**src/rtl/shift_arbiter.sv**
```systemverilog
// shift_arbiter
//
// Shares a single barrel shifter between two requesters. A round-robin
// arbiter picks one request per cycle, the shared shifter computes the
// result from the granted requester's operands, and the result is captured
// in a one-entry output register that drains under its own valid/ready
// handshake. A drain and a new accept may happen on the same edge, so the
// block sustains one shift per cycle.
//
// Ports:
//   clk                 system clock, rising edge
//   rst                 asynchronous active-high reset
//   req0_valid/ready    requester 0 handshake
//   req0_in/cnt/op      requester 0 operand, shift count, op code
//   req1_*              same as requester 0, for requester 1
//   res_valid/ready     result handshake toward the consumer
//   res_out             shift result
//   res_id              requester that produced res_out
//
// Op codes: 0 rotate left, 1 shift left logical, 2 shift right arithmetic,
//           3 shift right logical. A count of 0 passes the operand through.

module shift_arbiter #(
  parameter int N = 16,
  parameter int C = 4,
  parameter int O = 2
) (
  input  logic         clk,
  input  logic         rst,
  input  logic         req0_valid,
  output logic         req0_ready,
  input  logic [N-1:0] req0_in,
  input  logic [C-1:0] req0_cnt,
  input  logic [O-1:0] req0_op,
  input  logic         req1_valid,
  output logic         req1_ready,
  input  logic [N-1:0] req1_in,
  input  logic [C-1:0] req1_cnt,
  input  logic [O-1:0] req1_op,
  output logic         res_valid,
  input  logic         res_ready,
  output logic [N-1:0] res_out,
  output logic         res_id
);

  localparam logic [O-1:0] opRol = O'(0);
  localparam logic [O-1:0] opSll = O'(1);
  localparam logic [O-1:0] opSra = O'(2);
  localparam logic [O-1:0] opSrl = O'(3);

  logic         prio;
  logic         anyValid;
  logic         grantId;
  logic         canAccept;
  logic         accept;
  logic [N-1:0] selIn;
  logic [C-1:0] selCnt;
  logic [O-1:0] selOp;
  logic [N-1:0] shifted;

  // Grant: a lone requester wins outright; on a tie the priority pointer
  // decides. The output slot can take a new result when it is empty or is
  // being drained this same cycle. Readys are forced low during reset.
  always_comb begin
    anyValid   = req0_valid | req1_valid;
    grantId    = (req0_valid && req1_valid) ? prio : req1_valid;
    canAccept  = !res_valid || res_ready;
    accept     = anyValid && canAccept && !rst;
    req0_ready = accept && !grantId;
    req1_ready = accept && grantId;
  end

  // Shared shifter, fed from whichever requester holds the grant.
  // For rotate, a zero count makes the right-shift term shift by N,
  // which yields zero and leaves the operand unchanged.
  always_comb begin
    selIn   = grantId ? req1_in  : req0_in;
    selCnt  = grantId ? req1_cnt : req0_cnt;
    selOp   = grantId ? req1_op  : req0_op;
    shifted = selIn;
    case (selOp)
      opRol:   shifted = (selIn << selCnt) | (selIn >> (N - int'(selCnt)));
      opSll:   shifted = selIn << selCnt;
      opSra:   shifted = N'($signed(selIn) >>> selCnt);
      opSrl:   shifted = selIn >> selCnt;
      default: shifted = selIn;
    endcase
  end

  // Output register and priority pointer. An accept always loads the slot
  // (replacing a result drained on the same edge) and hands the next tie
  // to the other requester. Without an accept, a completed drain just
  // clears valid; data and id keep their last values. Under backpressure
  // nothing here changes because accept is low.
  always_ff @(posedge clk or posedge rst) begin
    if (rst) begin
      res_valid <= 1'b0;
      res_out   <= '0;
      res_id    <= 1'b0;
      prio      <= 1'b0;
    end else if (accept) begin
      res_valid <= 1'b1;
      res_out   <= shifted;
      res_id    <= grantId;
      prio      <= ~grantId;
    end else if (res_ready) begin
      res_valid <= 1'b0;
    end
  end

endmodule

```
**config.mk**
```make
export PLATFORM = ihp-sg13g2
export DESIGN_NAME = shift_arbiter
export DESIGN_NICKNAME = d
export VERILOG_FILES = /design/src/rtl/shift_arbiter.sv
export SDC_FILE = /design/constraint.sdc
export NUM_CORES = 1
export LEC_CHECK = 0
export BUFFER_PORTS_ARGS = -buffer_cell sg13g2_buf_2
export CORE_ASPECT_RATIO = 1.5
export CORE_UTILIZATION = 45
export CTS_CLUSTER_DIAMETER = 80
export DETAILED_ROUTE_END_ITERATION = 8
export GPL_TIMING_DRIVEN = 0
export PLACE_DENSITY = 0.76
export SKIP_LAST_GASP = 1
export SLEW_MARGIN = 20
export SYNTH_ARGS = -nofsm -noshare
export SYNTH_HDL_FRONTEND = slang
export SYNTH_SLANG_ARGS = --single-unit
```
**constraint.sdc**
```tcl
create_clock -name clk -period 2.1 [get_ports clk]
set_clock_uncertainty 0.1 [all_clocks]
set_input_delay 0.105 -clock clk [delete_from_list [all_inputs] [get_ports clk]]
set_output_delay 0.105 -clock clk [all_outputs]
set_load 0.02 [all_outputs]
```
==> summary.txt, run 1 <==
Setup path
  – CP cell instances: nand2b_2 -> buf_8 -> buf_4 -> nand2_2 -> buf_8 -> buf_4 -> mux2_1 -> buf_2 -> buf_1 -> nand3_1 -> nand4_1 -> a22oi_1 -> and4_1 -> a22oi_1
  – Setup CP Type: reg2reg
  – WP data arrival: 1.94 ns
  – Element type at the critical path end: flip-flop
  – Critical path origin: prio
  – Worst path required time: 2.01 ns
  – Critical path fanouts, max: 8
  – Critical R2R Launch: prio
  – Critical path startpoint category: flip-flop
  – Slowest CP cell: nand4_1
  – R2R Setup Slk: approximately 0.07 ns
  – Crit path largest cell delay: between 0.2 and 0.25 ns

CTS
  – CTS sink cnt: 19
  – CTS buffer count: 5
  – Clock Latency Late Sink: 0.14 ns
  – Worst-path clk slew: approximately 0.03 ns
  – CTS tree: built
  – Clock root cell: buf_8
  – H-tree levels: 2
  – Clk buf depth: 2
  – Hold_buf cts: 0

Synth
  – Yosys top cell area share: about 14%
  – Compound-Gate Fraction of Synth Area: 27.4%
  – Yosys warns: 1
  – Yosys reg bits: 19
  – Main synth FF type: dfrbpq_1
  – Syn Nets: 595
  – Mapped Cells: 546
  – Top post-synthesis cells by count: a21oi_1, mux2_1, nor2b_1, nand2_1, o21ai_1
  – Unique cell type count in the Yosys netlist: 36
  – XOR/XNOR share of the synthesized area: 0.609%
  – Largest family of logic cells by synthesized area: compound AO/OA/AOI/OAI gates
  – Seq/Total Area, Yosys: 13.0%
  – Netlist Area Pre-Place: just over 7000 sq um
  – Mux contribution to synthesized area: 21.7%
  – Syn_area_per_cell: 13.1 sq um
  – Simple-Gate Fraction of Synth Area: 25.8%
  – Top-count cell post-synth: a21oi_1
  – Dominant cells by area after synthesis: mux2_1, dfrbpq_1, a21oi_1, mux4_1, nor2b_1
  – Largest area contributor in the netlist: mux2_1

Detailed routing
  – WL Metal2: 10300 um
  – WL/cell: roughly 33 um
  – Avg Vias per Cell: 7.61
  – Via count: 5096
  – Top routing layer in use: Metal5
  – Metal4 WL: 3680 um
  – # DRC: 0
  – DRT Pass-1 Iters: 5
  – Metal3 wire len: 8050 um
  – DR iter-0 viols: 506
  – Final WL: 22000 um
  – Post-DRT Antenna Nets: 0

STA
  – Max-fanout violation count: 0
  – Setup_tns: 0 ns
  – Max Slew Vio Count: 0
  – Hold slack: 0.0794 ns
  – Slew headroom: 73.8%
  – Endpoints failing setup: 0
  – Peak Freq: 0.493 GHz
  – RSZ-0062 raised after global routing: yes
  – Final Critical Period: around 2.0 ns
  – Final WS setup: 0.0705 ns
  – Worst slew pin tran: 0.657 ns
  – Final hold viol count: 0
  – Final Cycle Share: 96.6%

Cells and area
  – Antenna cells: 0
  – NumNets Final: 720
  – Share of post-route cells with drive strength above 1: 25.1%
  – Fin area: ~8400 sq um
  – Final Util: a little over half
  – Fin cells: 670
  – Area grow syn2layout: 17.7%

GRT
  – Global Route Usage Sum: around 11%
  – Largest net degree at the start of global routing: 9
  – First-pass GRT wire length: 33500 um
  – Grt ovf: 0
  – Vias in the first global route: 4817
  – Antenna violations before repair: 0

Floorplan
  – # rows: 40
  – Chip width: 138 um
  – Num ports: between 60 and 70
  – Initial core utilization: 46.3%
  – DIE HEIGHT: 189 um
  – Core ar.: approximately 15000 sq um
  – Die Area: between 20000 and 30000 sq um
  – N_taps: 0

Pwr
  – Pwr per Cell Area: 252 nW/um^2
  – Total power: 2.12 mW
  – Pleak: a little under 500 nW
  – Peak supply drop: 2.83 mV

Status
  – Status: complete, no violations

Place
  – Placed Cells: 660
  – IO buf count: 63
  – GP Congestion: 0.554
  – Final HPWL DP: approximately 19000 um
  – Worst Setup Slack post-DPL: -0.488 ns
  – Dpl cell area: 8090 sq um

Worst hold path
  – Hold path start: res_ready
  – Worst hold path class: in2reg

Flow run
  – Max Cap Viol: 0
## what timing repair did
| item | CTS | global route |
|---|---|---|
| gates resized for setup | 26 | 19 |
| endpoints found under the setup margin | 16 | 16 |
| setup buffers | 0 | 4 |
| pin swaps | 1 | 10 |
## per-layer routing
layer,global-route usage (%),up-vias
Metal5,0,-
Metal4,2.54,5
Metal1,-,2301
Metal2,30.8,2334
Metal3,13.8,456
## worst max-delay path: cells and delay by family (launching register included)
family | cells | cell delay [ns]
compound gates | 2 | 0.19
buf+inv | 6 | 0.60
flops | 1 | 0.19
mux | 1 | 0.19
simple gates | 5 | 0.64
## cells by family after synthesis
| family | after synthesis |
|---|---|
| compound gates | 184 |
| xor+xnor | 3 |
| mux | 69 |
| simple gates | 204 |
| buf+inv | 67 |
| flops | 19 |
## cells in the final DEF (no fill, tap or decap)
cell      instances
nor2b_1          42
nand2_1          38
a21oi_2          15
mux4_1           15
buf_1            41
nor4_1            1
buf_16            1
nor2_2            5
mux2_1           54
nand4_1           9
o21ai_1          37
nand3b_1          2
inv_1             8
buf_4            23
nand2_2           2
and3_2            1
or2_1             7
a22oi_1          22
xnor2_1           2
nand2b_2          1
and4_1            1
nand2b_1         12
buf_8            17
a221oi_1         24
a21oi_1          65
and2_1           10
or3_1             5
nor2_1           23
dfrbpq_1         19
nor3_1            8
inv_2             1
nor3_2            1
xor2_1            1
and3_1           10
and2_2            1
a21o_1           21
nand3_1          25
buf_2           100
## area by class of cell
| type | instances | area (sq um) |
|---|---|---|
| Multi-Input combinational cell | 460 | 5450 |
| Inverter | 8 | 45.4 |
| Clock buffer | 5 | 118 |
| Timing Repair Buffer | 118 | 1090 |
| Clock inverter | 1 | 5.44 |
| Fill cell | 938 | 7040 |
| Sequential cell | 19 | 931 |
| Buffer | 59 | 778 |
## sequential cells by signal (all words and copies together) (netlist names)
signal     cells
res_valid      1
prio           1
res_id         1
res_out       16
## power breakdown
| group | internal, mW | total [mW] | switching (mW) |
|---|---|---|---|
| Sequential | 0.610 | 0.639 | 0.0289 |
| Clock | 0.176 | 0.269 | 0.0920 |
| Combinational | 0.555 | 1.21 | 0.659 |
| Total | 1.34 | 2.12 | 0.780 |
## path summary, 6_finish.rpt
| kind | to | cells past startpoint |
|---|---|---|
| worst max-delay path | res_out[1] | 14 |
| min in group asynchronous | res_valid | 3 |
| worst max register to register | res_out[1] | 14 |
| max in group asynchronous | res_out[12] | 4 |
| worst min register to register | res_out[0] | 2 |
| worst min-delay path | res_valid | 3 |
No activity file was read; power rests on OpenSTA's default activity.
==> inputs of run 2 (changes only) <==
--- a/config.mk
+++ b/config.mk
@@ -7,11 +7,12 @@
 export LEC_CHECK = 0
 export BUFFER_PORTS_ARGS = -buffer_cell sg13g2_buf_2
 export CORE_ASPECT_RATIO = 1.5
-export CORE_UTILIZATION = 45
+export CORE_UTILIZATION = 55
 export CTS_CLUSTER_DIAMETER = 80
 export DETAILED_ROUTE_END_ITERATION = 8
+export GPL_ROUTABILITY_DRIVEN = 0
 export GPL_TIMING_DRIVEN = 0
-export PLACE_DENSITY = 0.76
+export PLACE_DENSITY = 0.88
 export SKIP_LAST_GASP = 1
 export SLEW_MARGIN = 20
 export SYNTH_ARGS = -nofsm -noshare
==> run 2 against run 1 <==
- cell area shrank 1.0%
- hold slack lost 0.050 ns
- register-to-register slack is essentially flat
- non-clock buffer count shrank 4
- clock power shrank 39%
- combinational power is essentially flat
- first-iteration DRC count grew 20%
- die area shrank 14%
- flip-flop and latch count is the same
- global-route usage grew 1.8 points
- via count grew 2.3%
==> summary.txt, run 2 (synthesis results as in run 1) <==
Status
  – Status: complete, no violations

Cells and area
  – Filler cell count in the final layout: 678
  – Antenna cells: 0
  – Fin area: ~8300 sq um
  – Most common cell after layout, fill and taps aside: buf_2
  – Share of post-route cells with drive strength above 1: 24.8%
  – Area grow syn2layout: 16.5%
  – NumNets Final: 716
  – Most flop-heavy register: res_out
  – Most frequent cells in the layout: buf_2, a21oi_1, mux2_1
  – Max FFs per register: 16

Floorplan
  – Chip width: between 100 and 150 um
  – N_taps: 0
  – Core ar.: 12600 sq um
  – # rows: 36
  – Initial core utilization: 56.7%
  – Num ports: 69
  – DIE HEIGHT: 175 um
  – Die Area: 22400 sq um

STA
  – Endpoints failing setup: 0
  – Slew headroom: around three quarters
  – Final Critical Period: 2.02 ns
  – RSZ-0062 raised after global routing: no
  – Final hold viol count: 0
  – Max Slew Vio Count: 0
  – Max-fanout violation count: 0
  – Final Cycle Share: 96.1%
  – Hold slack: 0.0293 ns
  – Worst slew pin tran: 0.647 ns
  – Peak Freq: 0.495 GHz

Detailed routing
  – WL Metal2: ~9400 um
  – Metal3 wire len: approximately 7600 um
  – WL/cell: between 30 and 40 um
  – Avg Vias per Cell: around 8
  – Final WL: 21600 um
  – Post-DRT Antenna Nets: 0
  – Metal4 WL: about 4600 um
  – # DRC: 0
  – DRT Pass-1 Iters: 5
  – DR iter-0 viols: just over 600
  – Via count: 5213

CTS
  – CTS buffer count: 5
  – Clk buf depth: 2
  – Hold_buf cts: 0
  – Clock Latency Late Sink: around 0.18 ns
  – Post CTS Setup Buffer Count: 0
  – CTS tree: built
  – CTS sink cnt: 19
  – Clock root cell: buf_4
  – Worst-path clk slew: 0.04 ns
  – H-tree levels: 2

Pwr
  – Switching share of power: 37.9%
  – Pleak: 323 nW
  – Total internal power: 1.25 mW
  – Sequential share of power: about a third
  – Psw: ~760 uW
  – Total power: 2.01 mW
  – Peak supply drop: 3.73 mV
  – Clk pwr share: around 8%
  – Pwr per Cell Area: 241 nW/um^2
  – Combinational power share: 60.3%

GRT
  – Largest net degree at the start of global routing: 9
  – Antenna violations before repair: 0
  – Grt ovf: 0
  – First-pass GRT wire length: 32800 um
  – Vias in the first global route: 4823
  – Global Route Usage Sum: 12.9%

Setup path
  – Worst path required time: 2.06 ns
  – Critical path startpoint category: flip-flop
  – Element type at the critical path end: flip-flop
  – WP data arrival: 1.98 ns
  – Critical path fanouts, max: 8
  – Critical path origin: prio
  – Critical R2R Launch: prio
  – Setup CP Type: reg2reg

Place
  – Final HPWL DP: 18300 um
  – Dpl cell area: between 8000 and 9000 sq um
  – IO buf count: 63

Worst hold path
  – Worst hold path class: in2reg
  – Hold path start: res_ready

Flow run
  – Max Cap Viol: 0
-- run 2: changes by cell type in the layout (fill, tap and decap cells not counted) --
| cell | change |
|---|---|
| buf_4 | +5 |
| a21oi_1 | +1 |
| nor2_2 | -1 |
| buf_8 | -5 |
| buf_2 | -1 |
| a21oi_2 | -1 |
| dfrbpq_1 | -1 |
| dfrbpq_2 | +1 |
| and2_2 | -1 |
| nor2_1 | +1 |
| buf_1 | -3 |
| and2_1 | +1 |
-- run 2: through the flow --
step / setup WS [ns] / setup TNS (ns) / cells / utilization [%]
final: 0.0817 / 0 / 666 / 66.1
after global routing: 0.00151 / 0 / 666 / 66.1
after CTS: -0.0184 / -0.0184 / 666 / 65.3
after detailed placement: -0.482 / -5.92 / 660 / 64.2
after global placement: 0.391 / 0 / 609 / 61.3
after floorplan: 0.582 / 0 / 546 / -
-- run 2: what timing repair did --
action | CTS | global route
pin swaps | 1 | 6
setup endpoints to repair | 16 | 16
cloned | 0 | 0
gates resized for setup | 22 | 20
-- run 2: cell type report --
class,count,area [sq um],share of cell area (%)
Clock buffer,5,72.6,0.871
Multi-Input combinational cell,460,5440,65.3
Buffer,59,778,9.34
Timing Repair Buffer,114,1060,12.7
Sequential cell,19,933,11.2
Inverter,8,45.4,0.545
Clock inverter,1,5.44,0.0653
-- run 2: routing by layer --
| metal | track usage (%) | part of all wire, % | vias up |
|---|---|---|---|
| Metal1 | - | - | 2288 |
| Metal2 | 34.0 | 43 | 2292 |
| Metal3 | 15.6 | 35 | 611 |
| Metal4 | 4.37 | 21 | 22 |
| Metal5 | 0 | 0.37 | - |
-- run 2: worst paths after layout --
check	end	slack, ns	cells after the start
max in group asynchronous	res_out[6]	1.42	4
worst min-delay path	res_valid	0.03	3
worst max-delay path	res_out[2]	0.08	16
worst max register to register	res_out[2]	0.08	16
worst min register to register	res_out[7]	0.18	2
min in group asynchronous	res_valid	0.20	3
-- run 2: critical path, stage by stage, from the launching register on --
cell and delay [ns]:
dfrbpq_2 0.19, nand2b_2 0.09, buf_8 0.07, buf_4 0.11, nand2_2 0.07, buf_8 0.08, buf_4 0.11, buf_16 0.09
buf_4 0.10, a221oi_1 0.16, buf_2 0.11, buf_4 0.11, and2_1 0.12, nand3_1 0.14, a21oi_2 0.10, nor3_2 0.05
a22oi_1 0.08
-- run 2: power by group through the flow --
stage | Sequential, mW | Clock, mW | Combinational (mW)
final | 0.635 | 0.163 | 1.21
after CTS | 0.638 | 0.169 | 1.17
after detailed placement | 0.641 | 0 | 1.15
after global routing | 0.644 | 0.178 | 1.29
after global placement | 0.640 | 0 | 1.08
after floorplan | 0.690 | 0 | 0.742
==> inputs of run 3 (changes only) <==
--- a/config.mk
+++ b/config.mk
@@ -7,12 +7,12 @@
 export LEC_CHECK = 0
 export BUFFER_PORTS_ARGS = -buffer_cell sg13g2_buf_2
 export CORE_ASPECT_RATIO = 1.5
-export CORE_UTILIZATION = 55
+export CORE_UTILIZATION = 61
 export CTS_CLUSTER_DIAMETER = 80
 export DETAILED_ROUTE_END_ITERATION = 8
 export GPL_ROUTABILITY_DRIVEN = 0
 export GPL_TIMING_DRIVEN = 0
-export PLACE_DENSITY = 0.88
+export PLACE_DENSITY = 0.94
 export SKIP_LAST_GASP = 1
 export SLEW_MARGIN = 20
 export SYNTH_ARGS = -nofsm -noshare
==> run 3 against run 2 <==
- register-to-register slack got worse by 0.02 ns
- critical path depth fell by 2
- via count rose by 2.9%
- cell area rose by 0.41%
- setup slack got worse by 0.015 ns
- flip-flop and latch count did not move
- hold slack improved by 0.0052 ns
- wire length fell by 0.48%
- final cell count rose by 0.15%
- critical endpoint is now res_out[4]
- largest cell class unchanged
- largest power group unchanged
==> summary.txt, run 3 (synthesis results as in run 1) <==
Cells and area
  – Max FFs per register: 16
  – Fin area: roughly 8400 sq um
  – Most frequent cells in the layout: buf_2, a21oi_1, mux2_1
  – Final Util: about 74%
  – Filler cell count in the final layout: 520
  – Antenna cells: 0
  – Most common cell after layout, fill and taps aside: buf_2
  – NumNets Final: ~700
  – Area grow syn2layout: 16.9%
  – Fin cells: about 670
  – Most flop-heavy register: res_out
  – Share of post-route cells with drive strength above 1: 25.6%

Pwr
  – Pwr per Cell Area: ~240 nW/um^2
  – Peak supply drop: 2.61 mV
  – Pleak: 250 nW

Place
  – Dpl cell area: just over 8000 sq um
  – Final HPWL DP: 18100 um
  – IO buf count: 63
  – Placed Cells: 660
  – Worst Setup Slack post-DPL: -0.518 ns

Worst hold path
  – Worst Hold End: res_valid
  – Worst hold path class: in2reg
  – Hold path start: res_ready
  – Hold-critical path depth: 3

Setup path
  – Setup CP Type: in2reg
  – Crit Reg-Reg Endpoint: res_out[11]
  – Worst path top cell family by delay: buffers and inverters
  – WP data arrival: 2.01 ns
  – Critical path startpoint category: input port
  – CP most frequent cell: buf_2
  – Critical path fanouts, max: 8
  – Slowest CP cell: mux2_1
  – R2R Setup Slk: between 0.06 and 0.07 ns
  – Critical R2R Launch: prio
  – Crit. path cell count: 14
  – Crit path largest cell delay: 0.23 ns
  – Critical path origin: req1_valid
  – CP cell instances: buf_2 -> buf_8 -> buf_1 -> inv_2 -> nor2_2 -> buf_8 -> buf_2 -> buf_2 -> buf_2 -> mux2_1 -> a21o_1 -> a221oi_1 -> nand4_1 -> and2_1
  – WP buf/inv: 8
  – Worst R2R Path Depth: 15
  – Worst path required time: 2.07 ns
  – Element type at the critical path end: flip-flop

GRT
  – First-pass GRT wire length: 32000 um
  – Antenna violations before repair: 0
  – Grt ovf: 0
  – Global Route Usage Sum: between 10 and 15%
  – Vias in the first global route: around 4.8k
  – Largest net degree at the start of global routing: 9

STA
  – Max-fanout violation count: 0
  – Peak Freq: 0.492 GHz
  – Worst slew pin tran: 0.667 ns
  – Endpoints failing setup: 0
  – Final hold viol count: 0
  – Setup_tns: 0 ns
  – Final WS setup: 0.0666 ns
  – Final Critical Period: 2.03 ns
  – Slew headroom: about three quarters
  – Max Slew Vio Count: 0
  – RSZ-0062 raised after global routing: yes
  – Final Cycle Share: 96.8%

Floorplan
  – Initial core utilization: 63.4%
  – Chip width: 123 um
  – Core ar.: 11300 sq um
  – # rows: 34
  – Die Area: 20700 sq um
  – N_taps: 0
  – DIE HEIGHT: 168 um
  – Num ports: 69

Detailed routing
  – Final WL: 21500 um
  – Avg Vias per Cell: 8.04
  – DRT Pass-1 Iters: 5
  – DR iter-0 viols: 727
  – WL/cell: 32.3 um
  – # DRC: 0
  – Post-DRT Antenna Nets: 0
  – Via count: 5365

CTS
  – Clock Latency Late Sink: 0.18 ns
  – CTS sink cnt: 19
  – CTS buffer count: 5
  – H-tree levels: 2
  – CTS tree: built
  – Worst-path clk slew: about 0.04 ns
  – Clock root cell: buf_4
  – Clk buf depth: 2

Status
  – Status: complete, no violations

Flow run
  – Max Cap Viol: 0
## run 3: worst register-to-register path: stages (launching register included)
cell      delay [ns]
dfrbpq_2        0.19
nand2b_2        0.11
buf_8           0.08
buf_4           0.09
nand2_2         0.05
buf_8           0.07
buf_4           0.13
buf_16          0.09
buf_4           0.13
a21o_1          0.13
buf_4           0.12
nand4_1         0.23
nand3b_1        0.17
a21oi_1         0.10
a21oi_1         0.05
a22oi_1         0.07
## run 3: final cells by class
class | instances | area (sq um) | area share (%)
Multi-Input combinational cell | 460 | 5450 | 65.1
Timing Repair Buffer | 115 | 1080 | 12.9
Sequential cell | 19 | 933 | 11.1
Buffer | 59 | 778 | 9.31
Clock buffer | 5 | 72.6 | 0.868
Inverter | 8 | 45.4 | 0.542
Clock inverter | 1 | 5.44 | 0.0651
## run 3: worst max-delay path by stage
stage	endpoint	slack, ns
6_report	res_out[4]	0.07
5_1_grt	res_out[2]	-0.02
4_1_cts	res_out[0]	-0.004
3_5_place_dp	res_out[0]	-0.52
3_3_place_gp	res_out[0]	0.39
2_1_floorplan	res_out[0]	0.58
## run 3: through the flow
step / hold WS (ns) / total power, mW
2_1_floorplan: 0.144 / 1.43
3_3_place_gp: 0.173 / 1.71
3_5_place_dp: 0.178 / 1.79
4_1_cts: 0.0296 / 1.97
5_1_grt: 0.0419 / 2.12
6_report: 0.0345 / 2.02
## run 3: power breakdown
part / switching (mW) / internal, mW / total, mW
Sequential: 0.0274 / 0.609 / 0.636
Combinational: 0.662 / 0.557 / 1.22
Clock: 0.0724 / 0.0886 / 0.161
## run 3: per-layer routing
metal / vias up / global-route usage (%) / routed length (um)
Metal2: 2370 / 37.8 / 9400
Metal4: 26 / 4.44 / 4660
Metal3: 675 / 15.7 / 7380
Metal5: - / 0 / 83
Metal1: 2294 / - / -
## run 3: what timing repair did
item	in CTS	in global routing
setup buffers	0	1
setup endpoints to repair	16	16
resized for setup	24	26
pin swaps	1	5
hold buffers	0	0
